## src/rtl/piso_serializer.sv

```systemverilog
// piso_serializer: parallel-in / serial-out converter with a valid/ready
// input handshake and registered serial outputs (d_out, d_valid,
// frame_start, frame_last, busy). IDLE_BITS optionally inserts a fixed
// number of idle cycles between consecutive words.
module piso_serializer #(
    parameter int WIDTH     = 8,
    parameter bit MSB_FIRST = 1'b1,
    parameter int IDLE_BITS = 0
) (
    input  logic             clk,
    input  logic             rst,
    input  logic [WIDTH-1:0] in_data,
    input  logic             in_valid,
    output logic             in_ready,
    output logic             d_out,
    output logic             d_valid,
    output logic             frame_start,
    output logic             frame_last,
    output logic             busy
);

    localparam int               CNT_W    = (WIDTH > 1) ? $clog2(WIDTH) : 1;
    localparam logic [CNT_W-1:0] CNT_LAST = CNT_W'(WIDTH - 1);
    localparam logic [3:0]       GAP_LAST = (IDLE_BITS > 0) ? 4'(IDLE_BITS - 1) : 4'd0;

    typedef enum logic [1:0] {
        IDLE  = 2'd0,
        SHIFT = 2'd1,
        GAP   = 2'd2
    } state_t;

    state_t           state, state_next;
    logic [WIDTH-1:0] shreg, shreg_next;
    logic [CNT_W-1:0] cnt, cnt_next;
    logic [3:0]       gap_cnt, gap_cnt_next;
    logic             d_out_next, d_valid_next, frame_start_next, frame_last_next, busy_next;
    logic             last_bit;
    logic             handshake;

    // Bit that goes on the wire first from a word in the shift register.
    function automatic logic first_bit(input logic [WIDTH-1:0] w);
        return MSB_FIRST ? w[WIDTH-1] : w[0];
    endfunction

    // Advance the shift register by one bit in transmit order.
    function automatic logic [WIDTH-1:0] shift_word(input logic [WIDTH-1:0] w);
        return MSB_FIRST ? (w << 1) : (w >> 1);
    endfunction

    assign last_bit = (state == SHIFT) && (cnt == CNT_LAST);

    // in_ready is a function of state, counter and reset only, so a word
    // offered while rst is high is never accepted.
    assign in_ready  = !rst && ((state == IDLE) || (last_bit && (IDLE_BITS == 0)));
    assign handshake = in_valid && in_ready;

    // Next-state, datapath and next-output computation.
    always_comb begin
        // NOTE: every variable gets a default first so no path leaves one
        // unassigned, which would otherwise infer a latch.
        state_next       = state;
        shreg_next       = shreg;
        cnt_next         = cnt;
        gap_cnt_next     = gap_cnt;
        d_out_next       = 1'b0;
        d_valid_next     = 1'b0;
        frame_start_next = 1'b0;
        frame_last_next  = 1'b0;

        if (handshake) begin
            // Capture the word and present its first bit next cycle.
            state_next       = SHIFT;
            shreg_next       = in_data;
            cnt_next         = '0;
            d_out_next       = first_bit(in_data);
            d_valid_next     = 1'b1;
            frame_start_next = 1'b1;
        end else begin
            unique case (state)
                IDLE: begin
                    state_next = IDLE;
                end
                SHIFT: begin
                    if (!last_bit) begin
                        shreg_next      = shift_word(shreg);
                        cnt_next        = cnt + 1'b1;
                        d_out_next      = first_bit(shreg_next);
                        d_valid_next    = 1'b1;
                        frame_last_next = (cnt_next == CNT_LAST);
                    end else if (IDLE_BITS > 0) begin
                        state_next   = GAP;
                        gap_cnt_next = '0;
                    end else begin
                        state_next = IDLE;
                    end
                end
                GAP: begin
                    if (gap_cnt == GAP_LAST) begin
                        state_next = IDLE;
                    end else begin
                        gap_cnt_next = gap_cnt + 1'b1;
                    end
                end
                default: begin
                    state_next = IDLE;
                end
            endcase
        end

        busy_next = (state_next != IDLE);
    end

    // State, datapath and output registers with synchronous reset.
    always_ff @(posedge clk) begin
        if (rst) begin
            // NOTE: the shift register is cleared on reset along with the
            // control state so no stale word can reappear on d_out.
            state       <= IDLE;
            shreg       <= '0;
            cnt         <= '0;
            gap_cnt     <= '0;
            d_out       <= 1'b0;
            d_valid     <= 1'b0;
            frame_start <= 1'b0;
            frame_last  <= 1'b0;
            busy        <= 1'b0;
        end else begin
            // NOTE: non-blocking assignments so every register samples the
            // pre-edge values regardless of statement order.
            state       <= state_next;
            shreg       <= shreg_next;
            cnt         <= cnt_next;
            gap_cnt     <= gap_cnt_next;
            d_out       <= d_out_next;
            d_valid     <= d_valid_next;
            frame_start <= frame_start_next;
            frame_last  <= frame_last_next;
            busy        <= busy_next;
        end
    end

endmodule

```

## config.mk

```make
export PLATFORM = ihp-sg13g2
export DESIGN_NAME = piso_serializer
export DESIGN_NICKNAME = d
export VERILOG_FILES = /design/src/rtl/piso_serializer.sv
export SDC_FILE = /design/constraint.sdc
export NUM_CORES = 1
export LEC_CHECK = 0
export ABC_AREA = 1
export BUFFER_PORTS_ARGS = -buffer_cell sg13g2_buf_2
export CAP_MARGIN = 20
export CORE_MARGIN = 25
export CORE_UTILIZATION = 29
export CTS_BUF_LIST = sg13g2_buf_2
export DETAILED_ROUTE_END_ITERATION = 8
export HOLD_SLACK_MARGIN = 0.02
export PLACE_DENSITY = 0.59
export REMOVE_ABC_BUFFERS = 1
export SYNTH_ARGS = -nofsm -noshare
export SYNTH_HDL_FRONTEND = slang
export SYNTH_SLANG_ARGS = --single-unit
```

## constraint.sdc

```tcl
create_clock -name clk -period 1.14 [get_ports clk]
set_clock_uncertainty 0.15 [all_clocks]
set_input_delay 0.228 -clock clk [delete_from_list [all_inputs] [get_ports clk]]
set_output_delay 0.228 -clock clk [all_outputs]
set_load 0.03 [all_outputs]
```

Word level (Yosys, flattened, before mapping):

Index checks and enable logic that the tools add are counted.

* flip-flop bits (word level): 21
* input bits: 11
* output and inout port bits: 6
* word-level logic and storage cells: 48

* add/subtract/negate cells: 2
* multiplexer cells: 14
* equality and inequality tests: 5
* bitwise logic cells: 4
* reductions and logical operators: 14

Operator list (number)
* $mux 7: 3
* $mux 1: 7
* $eq 3x3->1 const B: 2
* $mux 2: 3
* $add 4x1->4 const B: 1
* $logic_not 4->1: 1
* $not 1->1: 4
* $pmux 2 s2: 1
* $reduce_and 2->1: 2
* $reduce_bool 2->1: 2
* $reduce_or 4->1: 1
* $add 3x1->3 const B: 1
* $logic_and 1x1->1: 3
* $reduce_and 3->1: 1
* $eq 2x1->1 const B: 1
* $eq 2x2->1 const B: 1
* $logic_not 2->1: 1
* $ne 2x1->1 const B: 1
* $reduce_or 2->1: 1
* $logic_not 1->1: 1
* $logic_or 1x1->1: 1

Depth between registers and ports, before layout:

Gate-level depths: netlist (run 1).

* word-level depth: 7
* mapped depth: 8
* gate-level depth less buffers: 8

Worst setup path after synthesis (run 1):

OpenSTA, ideal clock, no wires.

* kind: register to register
* from: reg state[0]
* to: reg shreg[1]
* path slack: -4 ps
* required time: 866 ps
* stages on the path, launching flop included: 9
* library setup time: 124 ps
* arrival time: 869 ps
* buffers on the path: 0
* clock period less this slack: 1144 ps
* cells stage by stage: dfrbpq_1 -> inv_1 -> nor2_1 -> nand2_2 -> inv_2 -> nand2_1 -> nand2_2 -> nand2_2 -> a21oi_2

* longest elaborated chain between the ends: 7
* elaborated cells between the ends (all ways): 10
* those cells by class: eq/ne (2); mux (1); reduce/logical (7)

Ends and longest elaborated chain
* start: declaration: RTL line 32 `state_t state, state_next;`
* start signal: assignment: RTL line 130 `state <= state_next;`
* $eq 2x1->1: RTL line 50, 79
* $logic_and 1x1->1: RTL line 50 `assign last_bit = (state == SHIFT) && (cnt == CNT_LAST);`
* $logic_or 1x1->1: RTL line 54 `assign in_ready = !rst && ((state == IDLE) || (last_bit && (IDLE_BITS == 0)));`
* $logic_and 1x1->1: RTL line 54
* $logic_and 1x1->1: RTL line 55 `assign handshake = in_valid && in_ready;`
* $ne 2x1->1 (no source line) or $reduce_bool 2->1 (tied branches)
* $reduce_and 2->1 (no source line)
* end signal: assignment: RTL line 131 `shreg <= shreg_next;`
* end: declaration: RTL line 33 `logic [WIDTH-1:0] shreg, shreg_next;`

Parallel ways exist; a longest one is shown, timed or not.
A chain may end at the register's enable or synchronous reset.

Worst setup path after layout (run 1):

* from: reg cnt[2]
* to: reg busy

* longest elaborated chain between the ends: 7
* elaborated cells between the ends (all ways): 9
* those cells by class: eq/ne (1); mux (3); reduce/logical (5)

Ends and longest elaborated chain
* start: declaration: RTL line 34 `logic [CNT_W-1:0] cnt, cnt_next;`
* start signal: assignment: RTL line 132 `cnt <= cnt_next;`
* $eq 3x3->1 (*): RTL line 50
* $logic_and 1x1->1 (*): RTL line 50
* branches (longest 3 deep; another with $mux 2)
* $mux 2 (*): RTL line 70 `if (handshake) begin`
* $reduce_bool 2->1 (*): RTL line 110 `busy_next = (state_next != IDLE);`
* end signal: assignment: RTL line 138 `busy <= busy_next;`
* end: declaration: RTL line 19 `output logic busy`

Mark *: on every way between the ends.

==> results of run 1 <==
-- final cells by class --
| cell class | instances | area (um2) |
|---|---|---|
| tie cells | 20 | 145 |
| inverters | 17 | 109 |
| clock buffers | 5 | 45.4 |
| multi-input cells | 78 | 740 |
| fillers | 379 | 3500 |
| repair buffers | 38 | 390 |
| flip-flops and latches | 20 | 983 |
-- sequential cells by signal, summed over array words and instances, names as in the netlist --
signal,cells
frame_start,1
busy,1
state,2
d_out,1
frame_last,1
gap_cnt,4
cnt,3
shreg,7
-- cell usage in the layout, fill, tap and decap left out, types with 2 or more instances in the layout --
cell	n
a21oi_1	5
a21oi_2	5
buf_1	15
buf_2	23
buf_8	5
dfrbpq_1	18
dfrbpq_2	2
inv_1	14
inv_2	2
nand2_1	15
nand2_2	13
nand3_1	10
nand4_1	7
nor2_1	10
nor2b_1	2
nor3_1	5
tiehi	20
-- critical path: stages, from the launching register on --
cell and delay [ns]:
dfrbpq_2 0.21, nand3_1 0.11, nand2_2 0.07, buf_1 0.08, nand3_1 0.16, buf_2 0.17
nand2_2 0.04, nand2_2 0.06, o21ai_1 0.05
-- timing repair --
item	4_1_cts	5_1_grt
setup endpoints to repair	5	16
pin swaps	4	6
setup buffers	6	0
resized for setup	7	23
-- through the flow --
stage               area (um2)  utilization, %  setup TNS [ns]  cells  setup slack (ns)
detailed placement        2180            36.8               0    168            0.0139
finish                    2410            40.8          -0.878    178           -0.0945
global placement          2180            36.8               0    168            0.0410
floorplan                 1910               -           -1.52    135            -0.160
CTS                       2300            38.8          -0.428    178            -0.112
global route              2410            40.8           -1.97    178            -0.178
-- cells in the mapped netlist --
master	count	area, um2
nor2_1	10	72.6
nor2_2	1	10.9
nand3b_1	1	12.7
nor2b_1	2	18.1
buf_4	1	14.5
buf_8	1	23.6
buf_1	1	7.26
dfrbpq_1	20	980
inv_1	16	87.1
nand2_2	6	65.3
tiehi	1	7.26
and2_1	1	9.07
a21oi_2	1	14.5
a21oi_1	9	81.6
nand2_1	22	160
o21ai_1	1	9.07
nand4_1	7	76.2
nand3_1	10	90.7
nor3_1	6	54.4
nor4_1	1	10.9
inv_2	1	7.26
-- cell families after synthesis --
family / after synthesis
AOI/OAI and AO/OA: 11
other: 1
and+or+nand+nor: 67
buffers and inverters: 20
DFF: 20
-- layer usage --
layer,vias to the layer above,share of wire (%),routed length [um],GRT usage [%]
Metal1,501,-,-,-
Metal5,-,0,0,0
Metal3,17,43,1500,4.83
Metal4,0,2.0,69,0
Metal2,394,55,1950,7.67
-- power groups by stage --
| stage | logic (mW) | registers, mW | clock network [mW] |
|---|---|---|---|
| finish | 0.158 | 0.987 | 0.232 |
| global route | 0.174 | 0.986 | 0.278 |
| CTS | 0.134 | 0.985 | 0.247 |
| detailed placement | 0.120 | 1.00 | 0 |
| global placement | 0.118 | 1.00 | 0 |
| floorplan | 0.0602 | 1.01 | 0 |
-- path summary, 6_finish.rpt --
check / from / to / slack, ns / cells after the start
worst max-delay path: cnt[2]$_SDFFE_PP0P_ / busy$_SDFF_PP0_ / -0.09 / 8
worst min-delay path: in_data[0] / shreg[0]$_SDFFE_PP0P_ / 0.07 / 3
worst max register to register: cnt[2]$_SDFFE_PP0P_ / busy$_SDFF_PP0_ / -0.09 / 8
worst min register to register: shreg[6]$_SDFFE_PP0P_ / shreg[6]$_SDFFE_PP0P_ / 0.17 / 2
==> flow_metrics.tcl, run 1 <==
set metrics [dict create \
    pwr-share-clk_pct 16.9 \
    p_int_mw 1.13 \
    first_pass_iters 4 \
    grt_pass1_vias 921 \
    taps 0 \
    synth_cells 119 \
    status "finished with violations" \
    p_sw_mw 0.243 \
    synth_cell_types 21 \
    drcViolationCount 0 \
    drt_iter0_drc 82 \
    htreeDepth 2 \
    drt-total-wl_um 3520 \
    worst_hold_slack_ns 0.0682 \
    cts_tree "done" \
    post-dp-hpwl_um 2660 \
    grt_usage_pct 3.04 \
    worstPathRequired_ns 1.05 \
    area_growth_pct 33.1 \
    rsz0062_at_grt "yes" \
    antenna_found_initial 0 \
    arrival_ns 1.14 \
    synthSimpleGateAreaFrac_pct 32.0 \
    power_mw 1.38 \
    antenna_cells 0 \
    avgRoutedWirePerCell_um 19.8 \
    ys_warn_count 1 \
    layout_setup_ws_ns -0.0945 \
    holdBufCountCts 0 \
    post_synth.cell_area_avg_um2 15.2 \
    clk_latency_ns 0.20 \
    worst_slew_margin_rel_pct 93.2 \
    initial_core_util_pct 30.6 \
    total_leakage_power_nw 229 \
    violations "setup timing" \
    grt_overflow 0 \
    drv_fanout 0 \
    clkSinkCount 20 \
    root_buffer "buf_2" \
    core_um2 5910 \
    power.density_nw_per_um2 571 \
    die-area_um2 16700 \
    fin_crit_ns 1.23 \
    clockBufferDepth 2 \
    globalplace.congestion 0.493 \
    port_buffers 16 \
    grt_max_degree 9 \
    setup_violations 14 \
    ios 17 \
    synth_xor_area_share_pct 0 \
    end_kind "register" \
    syn_area_um2 1810 \
    cts_buffers 5 \
    p_seq_share_pct 71.7 \
    synth_compound_area_share_pct 5.81 \
    min_path_type "in2reg" \
    tightest_slew_ns 0.171 \
    synth_comb_area_leader "simple AND/OR/NAND/NOR gates" \
    vias_per_cell 5.12 \
    synthMuxAreaShare_pct 0 \
    fmax_mhz 810 \
    drive_gt1_share_pct 29.8 \
    grt_pass1_wl_um 5440 \
    finalHoldViolations 0 \
    rows 20 \
    period_share_pct 108 \
    dieHeight_um 129 \
    maxSlewViolCount 0 \
    vias 912 \
    die_w_um 129 \
    ys_seq_area_share_pct 54.1 \
    power.switching_fraction_pct 17.7 \
    start_kind "register" \
    worstPathMaxFanout 5 \
    worstSetupPathType "reg2reg" \
    ant_nets 0 \
    num-nets-final 191 \
    clk_pin_slew_ns 0.07 \
    cap_viol_max_count 0 \
    ir_drop_mv 3.28 \
    p_comb_share_pct 11.5 \
    ys_seq_elements 20 \
]
No activity file was read; power rests on OpenSTA's default activity.
==> inputs of run 2 (changes only) <==
--- a/config.mk
+++ b/config.mk
@@ -6,14 +6,14 @@
 export NUM_CORES = 1
 export LEC_CHECK = 0
 export ABC_AREA = 1
+export ABC_CLOCK_PERIOD_IN_PS = 1290
 export BUFFER_PORTS_ARGS = -buffer_cell sg13g2_buf_2
-export CAP_MARGIN = 20
 export CORE_MARGIN = 25
 export CORE_UTILIZATION = 29
 export CTS_BUF_LIST = sg13g2_buf_2
 export DETAILED_ROUTE_END_ITERATION = 8
 export HOLD_SLACK_MARGIN = 0.02
-export PLACE_DENSITY = 0.59
+export PLACE_DENSITY = 0.57
 export REMOVE_ABC_BUFFERS = 1
 export SYNTH_ARGS = -nofsm -noshare
 export SYNTH_HDL_FRONTEND = slang
==> constraint.sdc (replaced) <==
create_clock -name clk -period 1.29 [get_ports clk]
set_clock_uncertainty 0.15 [all_clocks]
set_input_delay 0.258 -clock clk [delete_from_list [all_inputs] [get_ports clk]]
set_output_delay 0.258 -clock clk [all_outputs]
set_load 0.03 [all_outputs]
==> run 2 against run 1 <==
Effect of this change:
- the flow now finishes without violations
- power down 14%
- global-route usage decreased by 0.14 points
- critical path type is now reg2out
- combinational power down 35%
- first-iteration DRC count decreased by 39%
- final cell count down 6.2%
==> flow_metrics.tcl, run 2 (synthesis gave the netlist of run 1 again) <==
set metrics [dict create \
    tns_ns 0 \
    cap_viol_max_count 0 \
    fmax_mhz 830 \
    regMostFlops "shreg" \
    ios 17 \
    worstSetupPathType "reg2out" \
    area_growth_pct 20.6 \
    avgRoutedWirePerCell_um 19.4 \
    tightest_slew_ns 0.180 \
    ant_nets 0 \
    core_um2 5910 \
    crit_path_start "cnt[2]$_SDFFE_PP0P_" \
    seqCellArea_um2 985 \
    pwr-share-clk_pct 17.6 \
    p_comb_share_pct 8.7 \
    worstPathMaxFanout 4 \
    multi_input_area_um2 686 \
    period_share_pct 93.4 \
    rr_startpoint "cnt[2]$_SDFFE_PP0P_" \
    ir_drop_mv 5.47 \
    clk_latency_ns 0.20 \
    p_sw_mw 0.205 \
    stdcell_area_um2 2190 \
    die_w_um 129 \
    nFillCells 388 \
    finalNonFillerCells 167 \
    fin_crit_ns 1.20 \
    clk_pin_slew_ns 0.06 \
    worstPathRequired_ns 0.88 \
    arrival_ns 0.80 \
    cp-endpoint "in_ready" \
    finalHoldViolations 0 \
    initial_core_util_pct 30.6 \
    p_seq_share_pct 73.7 \
    total_leakage_power_nw 238 \
    die-area_um2 16700 \
    start_kind "register" \
    vias_per_cell 5.23 \
    grt_pass1_vias 863 \
    antenna_found_initial 0 \
    dieHeight_um 129 \
    postLayoutCoreUtil_pct 37.0 \
    rr_endpoint "shreg[0]$_SDFFE_PP0P_" \
    grt_max_degree 9 \
    clockBufferDepth 2 \
    drt_iter0_drc 50 \
    regToRegSetupSlack_ns 0.15 \
    end_kind "primary output" \
    cts_tree "done" \
    rows 20 \
    maxSlewViolCount 0 \
    clkSinkCount 20 \
    final_common_cell "nand2_1" \
    grt_overflow 0 \
    rr_worst_depth 7 \
    drt-total-wl_um 3240 \
    min_path_type "in2reg" \
    reg_top3 "shreg x7, gap_cnt x4, cnt x3" \
    root_buffer "buf_2" \
    drv_fanout 0 \
    num-nets-final 180 \
    htreeDepth 2 \
    port_buffers 16 \
    grt_pass1_wl_um 5180 \
    first_pass_iters 4 \
    min_path_cells 3 \
    cts_buffers 5 \
    grt_usage_pct 2.91 \
    p_int_mw 0.979 \
    vias 874 \
    place_area_um2 2100 \
    drive_gt1_share_pct 19.8 \
    pre_cts_ws_ns 0.0948 \
    post-dp-hpwl_um 2540 \
    power.density_nw_per_um2 541 \
    holdCritStartpoint "in_data[7]" \
    antenna_cells 0 \
    taps 0 \
    layout_setup_ws_ns 0.0858 \
    final_cell_mix "nand2_1 (22), tiehi (20), buf_2 (20)" \
    worst_slew_margin_rel_pct 92.8 \
    power.switching_fraction_pct 17.3 \
    largest_reg_flops 7 \
    status "completed" \
    globalplace.congestion 0.464 \
    rsz0062_at_grt "no" \
    setup_violations 0 \
    drcViolationCount 0 \
    dp_cells 158 \
]
## run 2: changes by cell type in the layout (fill, tap and decap cells not counted), moves of 2 or more
| cell | before | now |
|---|---|---|
| nand2_1 | 15 | 22 |
| nand2_2 | 13 | 6 |
| buf_8 | 5 | 0 |
| a21oi_1 | 5 | 9 |
| a21oi_2 | 5 | 1 |
| buf_1 | 15 | 11 |
| buf_2 | 23 | 20 |
| inv_1 | 14 | 16 |
## run 2: final cells by class
| class | instances | share of cell area (%) |
|---|---|---|
| clock buffers | 5 | 2.07 |
| inverters | 17 | 4.32 |
| multi-input cells | 78 | 31.4 |
| flip-flops and latches | 20 | 45.1 |
| tie cells | 20 | 6.64 |
| repair buffers | 27 | 10.5 |
## run 2: worst min-delay path by stage
| stage | slack (ns) | end |
|---|---|---|
| after CTS | 0.08 | d_out$_SDFF_PP0_ |
| final | 0.09 | d_out$_SDFF_PP0_ |
| after floorplan | 0.13 | shreg[0]$_SDFFE_PP0P_ |
| after global routing | 0.08 | d_out$_SDFF_PP0_ |
| after detailed placement | 0.15 | shreg[5]$_SDFFE_PP0P_ |
| after global placement | 0.15 | d_out$_SDFF_PP0_ |
## run 2: critical path, stage by stage, from the launching register on
cell	delay, ns
dfrbpq_2	0.20
nand3_1	0.13
nand2_2	0.07
and2_1	0.10
buf_4	0.11
## run 2: power by group through the flow
stage	registers [mW]	clock network (mW)	logic (mW)
after detailed placement	0.887	0	0.0999
after CTS	0.871	0.221	0.100
after floorplan	0.891	0	0.0532
final	0.873	0.208	0.103
after global placement	0.886	0	0.0977
after global routing	0.872	0.246	0.117
## run 2: layer usage
| metal | part of all wire (%) | wire (um) | up-vias | track usage (%) |
|---|---|---|---|---|
| Metal1 | - | - | 479 | - |
| Metal5 | 0 | 0 | - | 0 |
| Metal3 | 45 | 1440 | 15 | 4.64 |
| Metal2 | 54 | 1750 | 380 | 7.30 |
| Metal4 | 1.3 | 43 | 0 | 0 |
## run 2: timing repair
item | CTS | global route
gates resized for setup | 0 | 4
setup buffers | 0 | 4
hold buffers | 0 | 0
endpoints found under the setup margin | 0 | 3
## run 2: stage by stage
stage,hold WS (ns),total power [mW]
CTS,0.0841,1.19
global placement,0.149,0.984
finish,0.0928,1.18
global route,0.0754,1.23
detailed placement,0.154,0.987
floorplan,0.127,0.944
